[src/rtl/score_reset_char_rom_if.sv]
// Character-lookup and score bus between the display controller and the score text ROM.
interface score_reset_char_rom_if #(
  parameter int SCORE_BITS = 14
) ();
  logic [7:0]            char_yx;
  logic [7:0]            char_line;
  logic [SCORE_BITS-1:0] score;
  logic                  game_over;
  logic                  victory;
  logic [31:0]           char_pixels;
  logic                  bcd_busy;

  modport master (
    output char_yx, char_line, score, game_over, victory,
    input  char_pixels, bcd_busy
  );

  modport slave (
    input  char_yx, char_line, score, game_over, victory,
    output char_pixels, bcd_busy
  );
endinterface

[src/rtl/score_reset_char_rom.sv]
// End-of-game text renderer: 3-register char-cell to 32x32 glyph pipeline, plus a
// double-dabble converter that latches the score as 4 BCD digits for the "SCORE dddd" line.
module score_reset_char_rom #(
  parameter int SCORE_MAX  = 9999,
  parameter int SCORE_BITS = 14
) (
  input logic                   pclk,
  input logic                   rst,
  score_reset_char_rom_if.slave bus
);

  typedef enum logic [1:0] {IDLE, LOAD, SHIFT, DONE} state_t;

  localparam logic [SCORE_BITS-1:0] SCORE_CAP = SCORE_BITS'(SCORE_MAX);
  localparam int                    CNT_W     = $clog2(SCORE_BITS + 1);
  localparam logic [CNT_W-1:0]      CNT_LAST  = CNT_W'(SCORE_BITS - 1);

  function automatic logic [SCORE_BITS-1:0] sat_score(input logic [SCORE_BITS-1:0] s);
    return (s > SCORE_CAP) ? SCORE_CAP : s;
  endfunction

  function automatic logic [15:0] dabble_adj(input logic [15:0] b);
    logic [15:0] r;
    for (int i = 0; i < 4; i++)
      r[4*i +: 4] = (b[4*i +: 4] >= 4'd5) ? b[4*i +: 4] + 4'd3 : b[4*i +: 4];
    return r;
  endfunction

  // Glyph lines 0..15 packed MSB-first; unlisted codes (including space) are blank.
  function automatic logic [127:0] glyph(input logic [7:0] code);
    case (code)
      8'h30:   return 128'h00007CC6C6CEDEF6E6C6C67C00000000;
      8'h31:   return 128'h00001838781818181818187E00000000;
      8'h32:   return 128'h00007CC6060C183060C0C6FE00000000;
      8'h33:   return 128'h00007CC606063C060606C67C00000000;
      8'h34:   return 128'h00000C1C3C6CCCFE0C0C0C1E00000000;
      8'h35:   return 128'h0000FEC0C0C0FC060606C67C00000000;
      8'h36:   return 128'h00003860C0C0FCC6C6C6C67C00000000;
      8'h37:   return 128'h0000FEC606060C183030303000000000;
      8'h38:   return 128'h00007CC6C6C67CC6C6C6C67C00000000;
      8'h39:   return 128'h00007CC6C6C67E0606060C7800000000;
      8'h41:   return 128'h000010386CC6C6FEC6C6C6C600000000;
      8'h43:   return 128'h00003C66C2C0C0C0C0C2663C00000000;
      8'h45:   return 128'h0000FE6662687868606266FE00000000;
      8'h47:   return 128'h00003C66C2C0C0DEC6C6663A00000000;
      8'h49:   return 128'h00003C18181818181818183C00000000;
      8'h4D:   return 128'h0000C6EEFEFED6C6C6C6C6C600000000;
      8'h4E:   return 128'h0000C6E6F6FEDECEC6C6C6C600000000;
      8'h4F:   return 128'h00007CC6C6C6C6C6C6C6C67C00000000;
      8'h52:   return 128'h0000FC6666667C6C666666E600000000;
      8'h53:   return 128'h00007CC6C660380C06C6C67C00000000;
      8'h55:   return 128'h0000C6C6C6C6C6C6C6C6C67C00000000;
      8'h56:   return 128'h0000C6C6C6C6C6C6C66C381000000000;
      8'h57:   return 128'h0000C6C6C6C6D6D6D6FEEE6C00000000;
      8'h59:   return 128'h0000666666663C181818183C00000000;
      default: return 128'h0;
    endcase
  endfunction

  function automatic logic [7:0] font_line(input logic [7:0] code, input logic [3:0] ln);
    logic [127:0] g;
    int           idx;
    g   = glyph(code);
    idx = 15 - int'(ln);
    return g[idx*8 +: 8];
  endfunction

  function automatic logic [31:0] expand4(input logic [7:0] b);
    logic [31:0] r;
    for (int i = 0; i < 8; i++)
      r[4*i +: 4] = {4{b[i]}};
    return r;
  endfunction

  function automatic logic [7:0] cell_code(input logic [3:0] row, input logic [3:0] col,
                                           input logic go, input logic vic,
                                           input logic [15:0] dig);
    logic [7:0] c;
    c = 8'h20;
    if (go && row == 4'd1) begin
      case (col)
        4'd4:    c = "G";
        4'd5:    c = "A";
        4'd6:    c = "M";
        4'd7:    c = "E";
        4'd9:    c = "O";
        4'd10:   c = "V";
        4'd11:   c = "E";
        4'd12:   c = "R";
        default: c = 8'h20;
      endcase
    end else if (vic && row == 4'd1) begin
      case (col)
        4'd5:    c = "Y";
        4'd6:    c = "O";
        4'd7:    c = "U";
        4'd9:    c = "W";
        4'd10:   c = "I";
        4'd11:   c = "N";
        default: c = 8'h20;
      endcase
    end else if ((go || vic) && row == 4'd3) begin
      case (col)
        4'd3:    c = "S";
        4'd4:    c = "C";
        4'd5:    c = "O";
        4'd6:    c = "R";
        4'd7:    c = "E";
        4'd9:    c = {4'h3, dig[15:12]};
        4'd10:   c = {4'h3, dig[11:8]};
        4'd11:   c = {4'h3, dig[7:4]};
        4'd12:   c = {4'h3, dig[3:0]};
        default: c = 8'h20;
      endcase
    end
    return c;
  endfunction

  state_t                state, state_nx;
  logic                  load_en, shift_en, done_en, busy;
  logic [SCORE_BITS-1:0] score_sat, last_val, bin_sh;
  logic [15:0]           bcd_sh, bcd_adj, digits;
  logic [CNT_W-1:0]      cnt;
  logic                  pending, go_q, vic_q;
  logic                  score_chg, start_edge;

  logic [7:0]            yx_p0, line_p0, code_p1;
  logic [3:0]            fline_p1;
  logic                  blank_p1;
  logic [31:0]           pixels_p2;
  logic                  unused_line_lsb;

  assign score_sat       = sat_score(bus.score);
  assign score_chg       = (score_sat != last_val);
  assign start_edge      = (bus.game_over & ~go_q) | (bus.victory & ~vic_q);
  assign bcd_adj         = dabble_adj(bcd_sh);
  assign unused_line_lsb = line_p0[0];

  always_ff @(posedge pclk or negedge rst) begin
    if (!rst) state <= IDLE;
    else      state <= state_nx;
  end

  always_comb begin
    state_nx = state;
    case (state)
      IDLE:    if (score_chg || start_edge) state_nx = LOAD;
      LOAD:    state_nx = SHIFT;
      SHIFT:   if (cnt == CNT_LAST) state_nx = DONE;
      DONE:    state_nx = (pending || score_chg) ? LOAD : IDLE;
      default: state_nx = IDLE;
    endcase
  end

  always_comb begin
    busy     = (state != IDLE);
    load_en  = (state == LOAD);
    shift_en = (state == SHIFT);
    done_en  = (state == DONE);
  end

  // Digits change only in DONE, so the renderer never sees a half-shifted value.
  always_ff @(posedge pclk or negedge rst) begin
    if (!rst) begin
      go_q     <= 1'b0;
      vic_q    <= 1'b0;
      last_val <= '0;
      bin_sh   <= '0;
      bcd_sh   <= '0;
      cnt      <= '0;
      pending  <= 1'b0;
      digits   <= '0;
    end else begin
      go_q  <= bus.game_over;
      vic_q <= bus.victory;
      if (load_en) begin
        bin_sh   <= score_sat;
        last_val <= score_sat;
        bcd_sh   <= '0;
        cnt      <= '0;
        pending  <= 1'b0;
      end else if (shift_en) begin
        bcd_sh <= {bcd_adj[14:0], bin_sh[SCORE_BITS-1]};
        bin_sh <= {bin_sh[SCORE_BITS-2:0], 1'b0};
        cnt    <= cnt + 1'b1;
        if (score_chg) pending <= 1'b1;
      end else if (done_en) begin
        digits <= bcd_sh;
      end
    end
  end

  always_ff @(posedge pclk or negedge rst) begin
    if (!rst) begin
      yx_p0     <= '0;
      line_p0   <= '0;
      code_p1   <= '0;
      fline_p1  <= '0;
      blank_p1  <= 1'b0;
      pixels_p2 <= '0;
    end else begin
      // p0: sample the cell address
      yx_p0     <= bus.char_yx;
      line_p0   <= bus.char_line;
      // p1: cell -> ASCII code, font line index, out-of-cell blanking
      code_p1   <= cell_code(yx_p0[7:4], yx_p0[3:0], bus.game_over, bus.victory, digits);
      fline_p1  <= line_p0[4:1];
      blank_p1  <= |line_p0[7:5];
      // p2: font ROM read and 4x horizontal expansion
      pixels_p2 <= blank_p1 ? 32'h0 : expand4(font_line(code_p1, fline_p1));
    end
  end

  assign bus.char_pixels = pixels_p2;
  assign bus.bcd_busy    = busy;

endmodule
[src/flat_wrapper.sv]
// flat-port wrapper written by rule: the top's interface ports become plain ports
module score_reset_char_rom_flat 
#(
  parameter int SCORE_MAX  = 9999,
  parameter int SCORE_BITS = 14
)
  (pclk, rst, bus_char_yx, bus_char_line, bus_score, bus_game_over, bus_victory, bus_char_pixels, bus_bcd_busy);
  score_reset_char_rom_if #(.SCORE_BITS(SCORE_BITS)) bus_i ();
  input logic pclk;
  input logic rst;
  input wire logic [$bits(bus_i.char_yx)-1:0] bus_char_yx;
  input wire logic [$bits(bus_i.char_line)-1:0] bus_char_line;
  input wire logic [$bits(bus_i.score)-1:0] bus_score;
  input wire logic [$bits(bus_i.game_over)-1:0] bus_game_over;
  input wire logic [$bits(bus_i.victory)-1:0] bus_victory;
  output wire logic [$bits(bus_i.char_pixels)-1:0] bus_char_pixels;
  output wire logic [$bits(bus_i.bcd_busy)-1:0] bus_bcd_busy;
  assign bus_i.char_yx = bus_char_yx;
  assign bus_i.char_line = bus_char_line;
  assign bus_i.score = bus_score;
  assign bus_i.game_over = bus_game_over;
  assign bus_i.victory = bus_victory;
  assign bus_char_pixels = bus_i.char_pixels;
  assign bus_bcd_busy = bus_i.bcd_busy;
  score_reset_char_rom #(.SCORE_MAX(SCORE_MAX), .SCORE_BITS(SCORE_BITS)) u_core (.pclk(pclk), .rst(rst), .bus(bus_i));
endmodule
[config.mk]
export PLATFORM = ihp-sg13g2
export DESIGN_NAME = score_reset_char_rom_flat
export DESIGN_NICKNAME = d
export VERILOG_FILES = /design/src/rtl/score_reset_char_rom_if.sv /design/src/rtl/score_reset_char_rom.sv /design/src/flat_wrapper.sv
export SDC_FILE = /design/constraint.sdc
export NUM_CORES = 1
export LEC_CHECK = 0
export BUFFER_PORTS_ARGS = -buffer_cell sg13g2_buf_2
export CORE_UTILIZATION = 45
export DETAILED_ROUTE_END_ITERATION = 10
export GPL_TIMING_DRIVEN = 0
export PLACE_DENSITY = 0.69
export REMOVE_ABC_BUFFERS = 1
export SKIP_CTS_REPAIR_TIMING = 1
export SYNTH_ARGS = -nofsm -noshare
export SYNTH_HDL_FRONTEND = slang
export SYNTH_SLANG_ARGS = --single-unit
export TNS_END_PERCENT = 30
[constraint.sdc]
create_clock -name pclk -period 1.9 [get_ports pclk]
set_input_delay 0.38 -clock pclk [delete_from_list [all_inputs] [get_ports pclk]]
set_output_delay 0.38 -clock pclk [all_outputs]
set_load 0.005 [all_outputs]
[Word-level counts from Yosys, hierarchy flattened]
Memories as Yosys holds them, arrays and structs flattened.
Cells that the tools add are included.
Cells by class
  add/subtract/negate cells: 6
  order comparisons: 5
  equal/unequal tests: 42
  shifts and indexed selects: 1
  mux-type cells: 25
  bitwise gates (word level): 7
  reduce and logical (&&, ||, !) cells: 14
Operator list (count)
  one-hot mux 112 bit (24 select lines): 1
  indexed part select 128 x 32 -> 8 bit: 1
  equality test 8 x 7 -> 1 bit, second input constant: 14
  equality test 8 x 6 -> 1 bit, second input constant: 10
  one-hot mux 7 bit (9 select lines): 1
  2-to-1 mux 14 bit: 3
  one-hot mux 7 bit (6 select lines): 1
  2-to-1 mux 16 bit: 2
  2-to-1 mux 32 bit: 1
  2-to-1 mux 8 bit: 3
  equality test 4 bit, second input constant: 5
  2-to-1 mux 4 bit: 5
  equality test 4 x 3 -> 1 bit, second input constant: 4
  >= comparator 4 x 3 -> 1 bit, second input constant: 4
  > comparator 14 bit, second input constant: 1
  inequality test 14 bit: 1
  adder 4 x 2 -> 4 bit, second input constant: 3
  equality test 4 x 2 -> 1 bit, second input constant: 2
  one-hot mux 2 bit (4 select lines): 1
  nonzero test 2 bit: 3
  subtractor 4 x 4 -> 5 bit, first input constant: 1
  adder 4 x 1 -> 4 bit, second input constant: 1
  equality test 2 bit, second input constant: 2
  equality test 4 x 1 -> 1 bit, second input constant: 1
  other kinds (16): 29
Storage, ports and cells
  register bits after elaboration: 130
  bits in read-only memories: 112
  input port bits: 34
  output and inout bits: 33
  word-level logic and storage cells: 116
  memories kept: 1
Memories
  (no name shown): words 16, width 7, read ports 1, clocked after Yosys merged registers in 0, write ports 0, line score_reset_char_rom.sv:81  | case (col)

[Depth between registers and ports, before layout]
Gate-level depths: netlist (run 1).
  depth after elaboration: 6
  mapped depth: 11
  depth with buffers taken out: 7

[Worst setup path after synthesis (run 1)]
OpenSTA, ideal clock, no wires.
  path type: input -> register
  start: in bus_score[13]
  end: reg u_core.state[0]
  setup time: 0.120 ns
  arrival: 1.294 ns
  data required time: 1.780 ns
  setup slack: 0.486 ns
  stages: 9
  buffers on the path: 2
  path through: buf_8 -> nand4_1 -> o21ai_1 -> buf_2 -> nand4_1 -> a221oi_1 -> nand4_1 -> a21oi_1 -> nor2_1
Between the ends
  word-level cells in the longest chain between the ends: 6
  elaborated cells on any way between the ends: 9
  those cells by class: order compare (1); eq/ne (2); mux (3); reduce/logical (3)
Ends and longest elaborated chain
  from (decl): line flat_wrapper.sv:13  | input wire logic [$bits(bus_i.score)-1:0] bus_score;
  > comparator 14 bit: line score_reset_char_rom.sv:19  | return (s > SCORE_CAP) ? SCORE_CAP : s;
  2-to-1 mux 14 bit *: line score_reset_char_rom.sv:19
  inequality test 14 bit *: line score_reset_char_rom.sv:134  | assign score_chg = (score_sat != last_val);
  logical OR 1 bit, on equally long branches: line score_reset_char_rom.sv:150, score_reset_char_rom.sv:147
  2-to-1 mux 1 bit or inequality test 2 x 1 -> 1 bit (tied branches)
  one-hot mux 2 bit (4 select lines) or AND reduction 2 bit (tied branches)
  to (signal assigned): line score_reset_char_rom.sv:141  | else state <= state_nx;
  to (decl): line score_reset_char_rom.sv:119  | state_t state, state_nx;
Every way passes the cells marked *; elsewhere a longest branch is shown, timed or not.
A chain may end at the register's enable or synchronous reset.

[Final worst setup path (run 1)]
  start: reg u_core.code_p1[3]
  end: reg u_core.pixels_p2[5] (netlist: u_core.bus.char_pixels[5])
Between the ends
  word-level cells in the longest chain between the ends: 4
  elaborated cells on any way between the ends: 27
  those cells by class: eq/ne (24); shift (1); mux (2)
Ends and longest elaborated chain
  from (decl): line score_reset_char_rom.sv:127  | logic [7:0] yx_p0, line_p0, code_p1;
  from (signal assigned): line score_reset_char_rom.sv:206  | code_p1 <= cell_code(yx_p0[7:4], yx_p0[3:0], bus.game_over, bus.victory, digits);
  equality test 8 x 7 -> 1 bit or equality test 8 x 6 -> 1 bit (tied branches): line score_reset_char_rom.sv:31  | case (code)
  one-hot mux 112 bit (24 select lines) *: line score_reset_char_rom.sv:31
  indexed part select 128 x 32 -> 8 bit *: line score_reset_char_rom.sv:65  | return g[idx*8 +: 8];
  2-to-1 mux 32 bit *: line score_reset_char_rom.sv:210  | pixels_p2 <= blank_p1 ? 32'h0 : expand4(font_line(code_p1, fline_p1));
  to (signal assigned): line score_reset_char_rom.sv:210
  to (decl): line score_reset_char_rom.sv:130  | logic [31:0] pixels_p2;
Marks and branches as above.

==> impl_metrics.py, run 1 <==
metrics = {
    "run_status": {
        "status": "complete, but fails checks",
        "violations": "fanout limit, setup timing",
    },
    "critical_path": {
        "cp-start-kind": "flop",
        "r2r_cells": 11,
        "cp.arrival_ns": 2.09,
        "rrSetupSlack_ns": -0.001,
        "crit_slowest_cell": "nor4_1",
        "critPathMaxFanout": 8,
        "slowest_delay_ns": 0.33,
        "worstPathRequired_ns": 2.09,
        "crit_chain": "buf_1 -> buf_2 -> buf_2 -> nand2b_2 -> buf_1 -> nor3_2 -> nor4_1 -> a21o_1 -> and2_1 -> nor4_2 -> or3_1",
        "timing.rr.start": "u_core.code_p1[3]",
        "reg2reg_to": "u_core.bus.char_pixels[5]",
        "end_kind": "flop",
        "path_class": "flop to flop",
    },
    "clock_tree": {
        "cts_tree": "done",
        "clk_latency_ns": 0.31,
        "path_clk_slew_ns": 0.03,
        "cts_buffers": 17,
        "htreeDepth": 4,
        "cts_root_buffer": "buf_8",
        "cts.sinks": 103,
        "clk_path_buf_depth": 2,
    },
    "cells_and_area": {
        "area_growth_syn_to_layout_pct": 9.94,
        "num_antenna_cells": 0,
        "instances_no_fill": 1085,
        "final_nets": 1112,
        "seqCellArea_mm2": 0.00505,
        "nFillCells": 1727,
        "stdcell_area_mm2": 0.0149,
        "multi_input_area_mm2": 0.00714,
        "layout-drive-gt1-share_pct": 12.7,
    },
    "yosys": {
        "synth.distinct_cells": 38,
        "ys_seq_area_share_pct": 37.4,
        "mappedNetlistArea_mm2": 0.0135,
        "synthTopCellsByArea": "dfrbpq_1 37%, o21ai_1 7.9%, nor2_1 4.2%",
        "synth_top_area_share_pct": 37.4,
        "synth_top_cell_by_area": "dfrbpq_1",
        "syn_inst": 972,
        "syn_area_per_cell_um2": 13.9,
        "ys_warn_count": 1,
        "ys_ff_latch": 103,
    },
    "timing": {
        "fanout_violations": 1,
        "setup_viol": 1,
        "post-route-period-util_pct": 100,
        "hold_viol": 0,
        "slew_viol_final": 0,
        "skew_ns": 0.0162,
        "worst_slew_pin_slew_ns": 0.373,
        "max_clock_freq_ghz": 0.526,
        "period_needed_ns": 1.90,
        "worst_hold_slack_ns": 0.159,
        "max-slew-margin-rel_pct": 85.1,
        "timing.final.ws_setup_ns": -0.00142,
    },
    "drt": {
        "vias_per_cell": 7.16,
        "wl_um": 31300,
        "wl_metal2_um": 14400,
        "routedWlPerCell_um": 28.9,
        "wl_metal4_um": 3160,
        "num_vias": 7774,
        "ant_nets": 0,
        "drt-initial-drc-count": 776,
        "first_pass_iters": 5,
        "drc": 0,
        "metal3_length_um": 13600,
    },
    "placement": {
        "io_buffers": 61,
        "post-place-cells": 1040,
        "dp_hpwl_um": 24200,
        "place.gp.congestion": 0.593,
        "dpl_cell_area_mm2": 0.0138,
        "dp_slack_ns": -0.334,
    },
    "grt": {
        "grt_usage_pct": 9.63,
        "antenna_found_initial": 0,
        "grt_pass1_vias": 7305,
        "grt_pass1_wl_um": 48400,
        "grt_max_degree": 17,
        "grt_overflow": 0,
    },
    "floorplan": {
        "rows": 45,
        "ios": 67,
        "die_h_um": 208,
        "die-area_mm2": 0.0434,
        "initial_utilization_pct": 46.0,
        "die_w_um": 208,
        "nWellTaps": 0,
        "core_mm2": 0.0294,
    },
    "flow_run": {
        "cap_violations": 0,
    },
    "worst_hold_path": {
        "hold-path-endpoint": "u_core.line_p0[3]",
        "whs_path_depth": 1,
        "min_from": "bus_char_line[3]",
        "hp-class": "input port to flop",
    },
    "pwr": {
        "p_leak_nw": 986,
        "power.total_mw": 7.78,
        "switching_power_mw": 2.04,
        "power_density_mw_per_mm2": 524,
        "clock_power_share_pct": 24.5,
        "power_frac_comb_pct": 24.0,
        "p_seq_share_pct": 51.5,
        "swShare_pct": 26.2,
        "p_int_mw": 5.74,
        "vdd_drop_max_uv": 13100,
    },
}
## synthesized netlist by cell type, drive strengths merged
cell type / number
a21o: 23
a21oi: 64
a221oi: 25
a22oi: 44
and2: 15
and3: 6
and4: 2
buf: 114
dfrbpq: 103
inv: 46
mux2: 20
nand2: 75
nand2b: 30
nand3: 37
nand3b: 5
nand4: 24
nor2: 83
nor2b: 33
nor3: 33
nor4: 29
o21ai: 118
or2: 13
or3: 10
or4: 3
tielo: 1
xnor2: 10
xor2: 6
## through the flow
step / utilization (%) / setup TNS (ns)
6_report: 50.5 / -0.00142
2_1_floorplan: - / -0.348
5_1_grt: 50.5 / -0.000913
3_3_place_gp: 44.1 / -31.82
4_1_cts: 49.7 / -1.78
3_5_place_dp: 47.0 / -1.57
## power groups by stage
stage	registers, mW	logic, mW	clock network [mW]
after floorplan	4.06	1.10	0
after global routing	4.06	2.07	2.03
after CTS	4.01	1.82	1.95
after detailed placement	4.04	1.80	0
final	4.01	1.87	1.91
after global placement	4.21	1.44	0
## cell usage in the layout, fill, tap and decap left out, types with 5 or more instances in the layout
master | synthesis | layout
xnor2_1 | 10 | 10
nor2b_1 | 30 | 27
nor2_1 | 79 | 79
or2_1 | 13 | 12
mux2_1 | 20 | 20
nor3_1 | 27 | 27
o21ai_1 | 118 | 118
and2_1 | 15 | 14
and3_1 | 6 | 6
nand4_1 | 24 | 24
buf_16 | 0 | 16
inv_1 | 45 | 54
buf_1 | 73 | 114
xor2_1 | 6 | 6
a221oi_1 | 25 | 25
nand3_1 | 37 | 37
dfrbpq_1 | 103 | 103
buf_2 | 20 | 84
a22oi_1 | 44 | 44
or3_1 | 10 | 10
a21o_1 | 23 | 23
a21oi_1 | 63 | 60
nor4_2 | 7 | 10
nor3_2 | 6 | 6
nor2b_2 | 3 | 6
nand3b_1 | 5 | 5
nand2_1 | 74 | 73
nor4_1 | 22 | 19
nand2b_1 | 28 | 28
## layout make-up
class                           instances  share of cell area, %
Sequential cell                       103                   34.0
Clock inverter                          9                  0.330
Inverter                               46                   1.70
Tie cell                                4                  0.195
Timing Repair Buffer                  198                   10.7
Multi-Input combinational cell        708                   48.1
Clock buffer                           17                   5.05
## cell families (layout without fill, tap and decap cells)
family / count (synthesis) / in the layout / share of synthesized area [%]
multiplexers: 20 / 20 / 2.69
XOR/XNOR: 16 / 16 / 1.72
buffers and inverters: 160 / 270 / 10.3
flip-flops: 103 / 103 / 37.4
other: 1 / 4 / 0.0537
AO/OA/AOI/OAI: 274 / 274 / 20.6
AND/OR/NAND/NOR: 398 / 398 / 27.3
## routing by layer
layer / track usage, % / share of wire [%]
Metal3: 14.9 / 43
Metal2: 23.7 / 46
Metal4: 0.953 / 10
Metal5: 0 / 0.50
## worst max path at each step
| stage | cells after the start | from | to |
|---|---|---|---|
| finish | 11 | u_core.code_p1[3] | u_core.bus.char_pixels[5] |
| global route | 11 | u_core.code_p1[3] | u_core.bus.char_pixels[5] |
| CTS | 12 | u_core.code_p1[4] | u_core.bus.char_pixels[5] |
| detailed placement | 12 | u_core.code_p1[4] | u_core.bus.char_pixels[5] |
| global placement | 5 | u_core.state[1] | u_core.bin_sh[10] |
| floorplan | 5 | u_core.state[1] | u_core.bin_sh[12] |
## worst max-delay path: cells and delay by family (launching register included)
kind	cells	cell delay [ns]
AOI/OAI and AO/OA	1	0.20
buffers and inverters	4	0.59
DFF	1	0.17
and+or+nand+nor	6	0.82
## state kept, by name, summed over array words and instances (netlist names), 2 cells and up
| register | count |
|---|---|
| u_core.bcd_sh | 16 |
| u_core.digits | 16 |
| u_core.bin_sh | 14 |
| u_core.last_val | 14 |
| u_core.yx_p0 | 8 |
| u_core.bus.char_pixels | 7 |
| u_core.code_p1 | 7 |
| u_core.line_p0 | 7 |
| u_core.cnt | 4 |
| u_core.fline_p1 | 4 |
| u_core.state | 2 |
Power figures use the tool's default switching activity.
==> run 2, diff against run 1 <==
--- a/config.mk
+++ b/config.mk
@@ -6,10 +6,10 @@
 export NUM_CORES = 1
 export LEC_CHECK = 0
 export BUFFER_PORTS_ARGS = -buffer_cell sg13g2_buf_2
-export CORE_UTILIZATION = 45
+export CORE_UTILIZATION = 61
 export DETAILED_ROUTE_END_ITERATION = 10
 export GPL_TIMING_DRIVEN = 0
-export PLACE_DENSITY = 0.69
+export PLACE_DENSITY = 0.88
 export REMOVE_ABC_BUFFERS = 1
 export SKIP_CTS_REPAIR_TIMING = 1
 export SYNTH_ARGS = -nofsm -noshare
==> run 2 against run 1 <==
  * Worst hold slack improved by 0.0096 ns
  * First-iteration DRC count down 6.6%
  * Largest power group unchanged
  * Sequential power hardly changed
  * The flow finishes with violations (fanout limit)
  * Global-route usage up 2.9 points
  * Die area shrank 22%
==> impl_metrics.py, run 2 (synthesis gave the netlist of run 1 again) <==
metrics = {
    "floorplan": {
        "ios": 67,
        "initial_utilization_pct": 63.4,
        "die_w_um": 184,
        "die-area_mm2": 0.0338,
        "core_mm2": 0.0213,
        "rows": 38,
        "nWellTaps": 0,
        "die_h_um": 184,
    },
    "drt": {
        "vias_per_cell": 7.45,
        "routedWlPerCell_um": 29.6,
        "first_pass_iters": 6,
        "drt-initial-drc-count": 725,
        "drc": 0,
        "ant_nets": 0,
        "num_vias": 8049,
        "wl_um": 32000,
    },
    "cells_and_area": {
        "num_antenna_cells": 0,
        "nFillCells": 1002,
        "stdcell_area_mm2": 0.0149,
        "reg.largest.list": "u_core.bcd_sh: 16 flops, u_core.digits: 16 flops",
        "area_growth_syn_to_layout_pct": 10.4,
        "mostFrequentLayoutCells": "118 x o21ai_1, 103 x dfrbpq_1, 96 x buf_2",
        "instances_no_fill": 1080,
        "layout-drive-gt1-share_pct": 14.6,
        "mostFrequentLayoutCell": "o21ai_1",
        "final_nets": 1107,
    },
    "timing": {
        "setup-tns-final_ns": 0,
        "max_clock_freq_ghz": 0.527,
        "period_needed_ns": 1.90,
        "hold_viol": 0,
        "max-slew-margin-rel_pct": 84.4,
        "skew_ns": 0.00617,
        "setup_viol": 0,
        "fanout_violations": 1,
        "post-route-period-util_pct": 99.9,
        "slew_viol_final": 0,
        "rsz0062_at_grt": "true",
        "worst_slew_pin_slew_ns": 0.390,
        "timing.final.ws_setup_ns": 0.00149,
    },
    "clock_tree": {
        "htreeDepth": 4,
        "clk_path_buf_depth": 2,
        "cts_root_buffer": "buf_8",
        "cts.sinks": 103,
        "path_clk_slew_ns": 0.03,
        "cts_tree": "done",
        "clk_latency_ns": 0.30,
        "cts_buffers": 17,
    },
    "grt": {
        "grt_pass1_wl_um": 49300,
        "grt_overflow": 0,
        "grt_pass1_vias": 7430,
        "grt_usage_pct": 12.5,
        "antenna_found_initial": 0,
        "grt_max_degree": 17,
    },
    "critical_path": {
        "end_kind": "flop",
        "critPathMaxFanout": 8,
        "timing.rr.start": "u_core.code_p1[4]",
        "cp-start-kind": "flop",
        "worstPathRequired_ns": 2.07,
        "path_class": "flop to flop",
        "r2r_cells": 13,
        "cp.arrival_ns": 2.07,
        "startpoint": "u_core.code_p1[4]",
        "reg2reg_to": "u_core.bus.char_pixels[28]",
        "cp-endpoint": "u_core.bus.char_pixels[28]",
        "rrSetupSlack_ns": 0.001,
    },
    "run_status": {
        "status": "complete, but fails checks",
        "violations": "fanout limit",
    },
    "worst_hold_path": {
        "hp-class": "input port to flop",
    },
    "placement": {
        "post-place-cells": 1035,
        "dp_slack_ns": -0.477,
        "dp_hpwl_um": 24200,
        "place.gp.congestion": 0.596,
        "dpl_cell_area_mm2": 0.0138,
        "io_buffers": 61,
    },
    "flow_run": {
        "cap_violations": 0,
    },
    "pwr": {
        "power.total_mw": 7.83,
        "power_density_mw_per_mm2": 525,
        "vdd_drop_max_uv": 7630,
        "p_leak_nw": 494,
    },
}
## run 2: how the worst min path moves through the flow
| stage | startpoint | endpoint | slack, ns | cells past startpoint |
|---|---|---|---|---|
| final | bus_char_line[2] | u_core.line_p0[2] | 0.17 | 1 |
| after global routing | bus_char_yx[2] | u_core.yx_p0[2] | 0.13 | 1 |
| after CTS | bus_char_yx[2] | u_core.yx_p0[2] | 0.15 | 1 |
| after detailed placement | u_core.line_p0[1] | u_core.fline_p1[0] | 0.18 | 0 |
| after global placement | u_core.line_p0[3] | u_core.fline_p1[2] | 0.18 | 0 |
| after floorplan | u_core.line_p0[1] | u_core.fline_p1[0] | 0.18 | 0 |
## run 2: per-stage QoR
step | hold WS [ns] | util, %
2_1_floorplan | 0.184 | -
3_3_place_gp | 0.184 | 60.8
3_5_place_dp | 0.184 | 64.6
4_1_cts | 0.147 | 68.4
5_1_grt | 0.128 | 70.0
6_report | 0.169 | 70.0
## run 2: power by group
group          total, mW  internal (mW)  switching, mW
clock               1.92           1.27          0.641
sequential          4.03           3.72          0.302
combinational       1.89          0.752           1.13
## run 2: worst max-delay path, stage by stage (launching register included)
cell      delay (ns)
dfrbpq_1        0.21
buf_4           0.15
buf_4           0.15
buf_2           0.15
nor2b_2         0.16
buf_2           0.15
nand3_1         0.13
buf_4           0.12
o21ai_1         0.14
buf_1           0.13
a21oi_1         0.04
nand3_1         0.06
a221oi_1        0.08
a21oi_1         0.10
## run 2: metal layers
layer   track usage [%]  up-vias  wire (um)
Metal5            0.388        -        825
Metal4             1.33      121       4140
Metal3             19.5      694      13500
Metal2             30.0     3548      13500
Metal1                -     3686          -
## run 2: cell type report
class | count | area [um^2] | share of cell area (%)
inverter | 46 | 252 | 1.69
multi-input combinational | 708 | 7170 | 48.1
sequential | 103 | 5050 | 33.8
timing repair buffer | 193 | 1610 | 10.8
tie | 4 | 29.0 | 0.195
clock buffer | 17 | 749 | 5.03
clock inverter | 9 | 49.0 | 0.329
==> run 3, diff against run 2 <==
--- a/config.mk
+++ b/config.mk
@@ -5,9 +5,10 @@
 export SDC_FILE = /design/constraint.sdc
 export NUM_CORES = 1
 export LEC_CHECK = 0
-export BUFFER_PORTS_ARGS = -buffer_cell sg13g2_buf_2
-export CORE_UTILIZATION = 61
+export ABC_AREA = 0
+export CORE_UTILIZATION = 64
 export DETAILED_ROUTE_END_ITERATION = 10
+export DONT_BUFFER_PORTS = 1
 export GPL_TIMING_DRIVEN = 0
 export PLACE_DENSITY = 0.88
 export REMOVE_ABC_BUFFERS = 1
==> run 3 against run 2 <==
  * The flow still finishes with violations (fanout limit)
  * Critical path depth is 1 lower
  * Via count is 3.1% lower
  * Global-route usage is 0.27 points lower
  * Clock skew is 0.0053 ns higher
  * First-iteration DRC count is 27% higher
  * Fmax is 0.72% higher
  * Sequential power hardly changed
  * Worst setup slack better by 0.014 ns
  * Final area is 4.3% lower
  * Critical path type unchanged
  * Largest cell class unchanged
  * Highest routed layer unchanged
==> impl_metrics.py, run 3 (synthesis gave the netlist of run 1 again) <==
metrics = {
    "run_status": {
        "violations": "fanout limit",
        "status": "complete, but fails checks",
    },
    "floorplan": {
        "initial_utilization_pct": 64.9,
        "ios": 67,
        "die-area_mm2": 0.0325,
        "core_mm2": 0.0208,
        "nWellTaps": 0,
        "rows": 38,
        "die_w_um": 180,
        "die_h_um": 180,
    },
    "placement": {
        "place.gp.congestion": 0.547,
        "dp_hpwl_um": 21600,
        "dp_slack_ns": -0.374,
        "io_buffers": 0,
        "dpl_cell_area_mm2": 0.0131,
    },
    "clock_tree": {
        "clk_latency_ns": 0.30,
        "path_clk_slew_ns": 0.03,
        "cts_tree": "done",
        "cts_root_buffer": "buf_8",
        "cts_buffers": 17,
        "htreeDepth": 4,
        "clk_path_buf_depth": 2,
        "cts.sinks": 103,
    },
    "critical_path": {
        "end_kind": "flop",
        "r2r_cells": 12,
        "critPathTopFamily": "simple AND/OR/NAND/NOR gates",
        "reg2reg_to": "u_core.bus.char_pixels[5]",
        "worstPathRequired_ns": 2.08,
        "cp.arrival_ns": 2.07,
        "crit_slowest_cell": "or4_1",
        "path_buf_inv": 5,
        "timing.rr.start": "u_core.code_p1[3]",
        "path_class": "flop to flop",
        "slowest_delay_ns": 0.28,
        "rrSetupSlack_ns": 0.02,
        "cp-start-kind": "flop",
        "crit_chain": "buf_1 -> buf_2 -> buf_2 -> nor2b_2 -> buf_8 -> buf_1 -> nand4_1 -> nand3_1 -> or4_1 -> nor4_2 -> nor4_2 -> or3_1",
        "startpoint": "u_core.code_p1[3]",
        "critPathMaxFanout": 8,
    },
    "drt": {
        "drc": 0,
        "wl_um": 30700,
        "routedWlPerCell_um": 30.6,
        "num_vias": 7799,
        "vias_per_cell": 7.78,
        "ant_nets": 0,
        "first_pass_iters": 5,
        "drt-initial-drc-count": 923,
    },
    "flow_run": {
        "cap_violations": 0,
    },
    "timing": {
        "max-slew-margin-rel_pct": 86.3,
        "slew_viol_final": 0,
        "skew_ns": 0.0115,
        "rsz0062_at_grt": "true",
        "post-route-period-util_pct": 99.2,
        "max_clock_freq_ghz": 0.531,
        "period_needed_ns": 1.88,
        "worst_slew_pin_slew_ns": 0.342,
        "hold_viol": 0,
        "fanout_violations": 1,
        "timing.final.ws_setup_ns": 0.0151,
        "setup_viol": 0,
    },
    "worst_hold_path": {
        "min_from": "bus_char_yx[2]",
        "hold-path-endpoint": "u_core.yx_p0[2]",
        "hp-class": "input port to flop",
        "whs_path_depth": 0,
    },
    "cells_and_area": {
        "mostFrequentLayoutCells": "118 x o21ai_1, 102 x dfrbpq_1, 79 x nor2_1",
        "reg.largest.list": "u_core.bcd_sh: 16 flops, u_core.digits: 16 flops",
        "num_antenna_cells": 0,
        "layout-drive-gt1-share_pct": 9.67,
        "mostFrequentLayoutCell": "o21ai_1",
        "area_growth_syn_to_layout_pct": 5.63,
        "stdcell_area_mm2": 0.0143,
        "nFillCells": 1007,
        "final_nets": 1030,
    },
    "grt": {
        "grt_usage_pct": 12.2,
        "antenna_found_initial": 0,
        "grt_pass1_vias": 7150,
        "grt_pass1_wl_um": 47100,
        "grt_max_degree": 104,
        "grt_overflow": 0,
    },
    "pwr": {
        "p_seq_share_pct": 51.6,
        "power.total_mw": 7.82,
        "power_density_mw_per_mm2": 548,
        "swShare_pct": 26.4,
        "vdd_drop_max_uv": 10800,
        "power_frac_comb_pct": 23.9,
        "p_int_mw": 5.75,
        "p_leak_nw": 493,
        "switching_power_mw": 2.07,
        "clock_power_share_pct": 24.5,
    },
}
run 3: worst max path at each step:
stage / end / depth (start not counted)
after global routing: u_core.bus.char_pixels[5] / 10
after global placement: u_core.bin_sh[4] / 5
after detailed placement: u_core.bin_sh[12] / 13
after floorplan: u_core.bin_sh[12] / 5
final: u_core.bus.char_pixels[5] / 12
after CTS: u_core.bin_sh[12] / 13
run 3: power groups by stage:
stage / logic, mW / clock network, mW / registers [mW]
finish: 1.86 / 1.92 / 4.03
global route: 2.05 / 2.02 / 4.09
CTS: 1.77 / 1.94 / 4.01
detailed placement: 1.72 / 0 / 4.03
global placement: 1.32 / 0 / 4.18
floorplan: 1.10 / 0 / 4.06
run 3: through the flow:
| step | utilization (%) | setup TNS (ns) | hold slack [ns] | instances |
|---|---|---|---|---|
| global placement | 59.5 | -24.50 | 0.184 | 861 |
| CTS | 66.7 | -12.09 | 0.0823 | 984 |
| detailed placement | 62.9 | -10.81 | 0.184 | 958 |
| global route | 68.5 | -0.237 | 0.0554 | 1003 |
| floorplan | - | -0.348 | 0.184 | 861 |
| finish | 68.5 | 0 | 0.104 | 1003 |
run 3: cell type report:
cell class / instances / area (um^2) / area share [%]
tie cells: 4 / 29.0 / 0.203
flip-flops and latches: 103 / 5050 / 35.4
clock buffers: 17 / 749 / 5.25
multi-input cells: 708 / 7160 / 50.2
repair buffers: 116 / 978 / 6.85
clock inverters: 9 / 49.0 / 0.343
inverters: 46 / 252 / 1.77
run 3: routing by layer:
layer,GRT usage [%],up-vias,wire length (um)
Metal2,31.1,3489,13600
Metal1,-,3539,-
Metal3,17.4,704,12400
Metal5,0.192,-,396
Metal4,2.06,67,4280
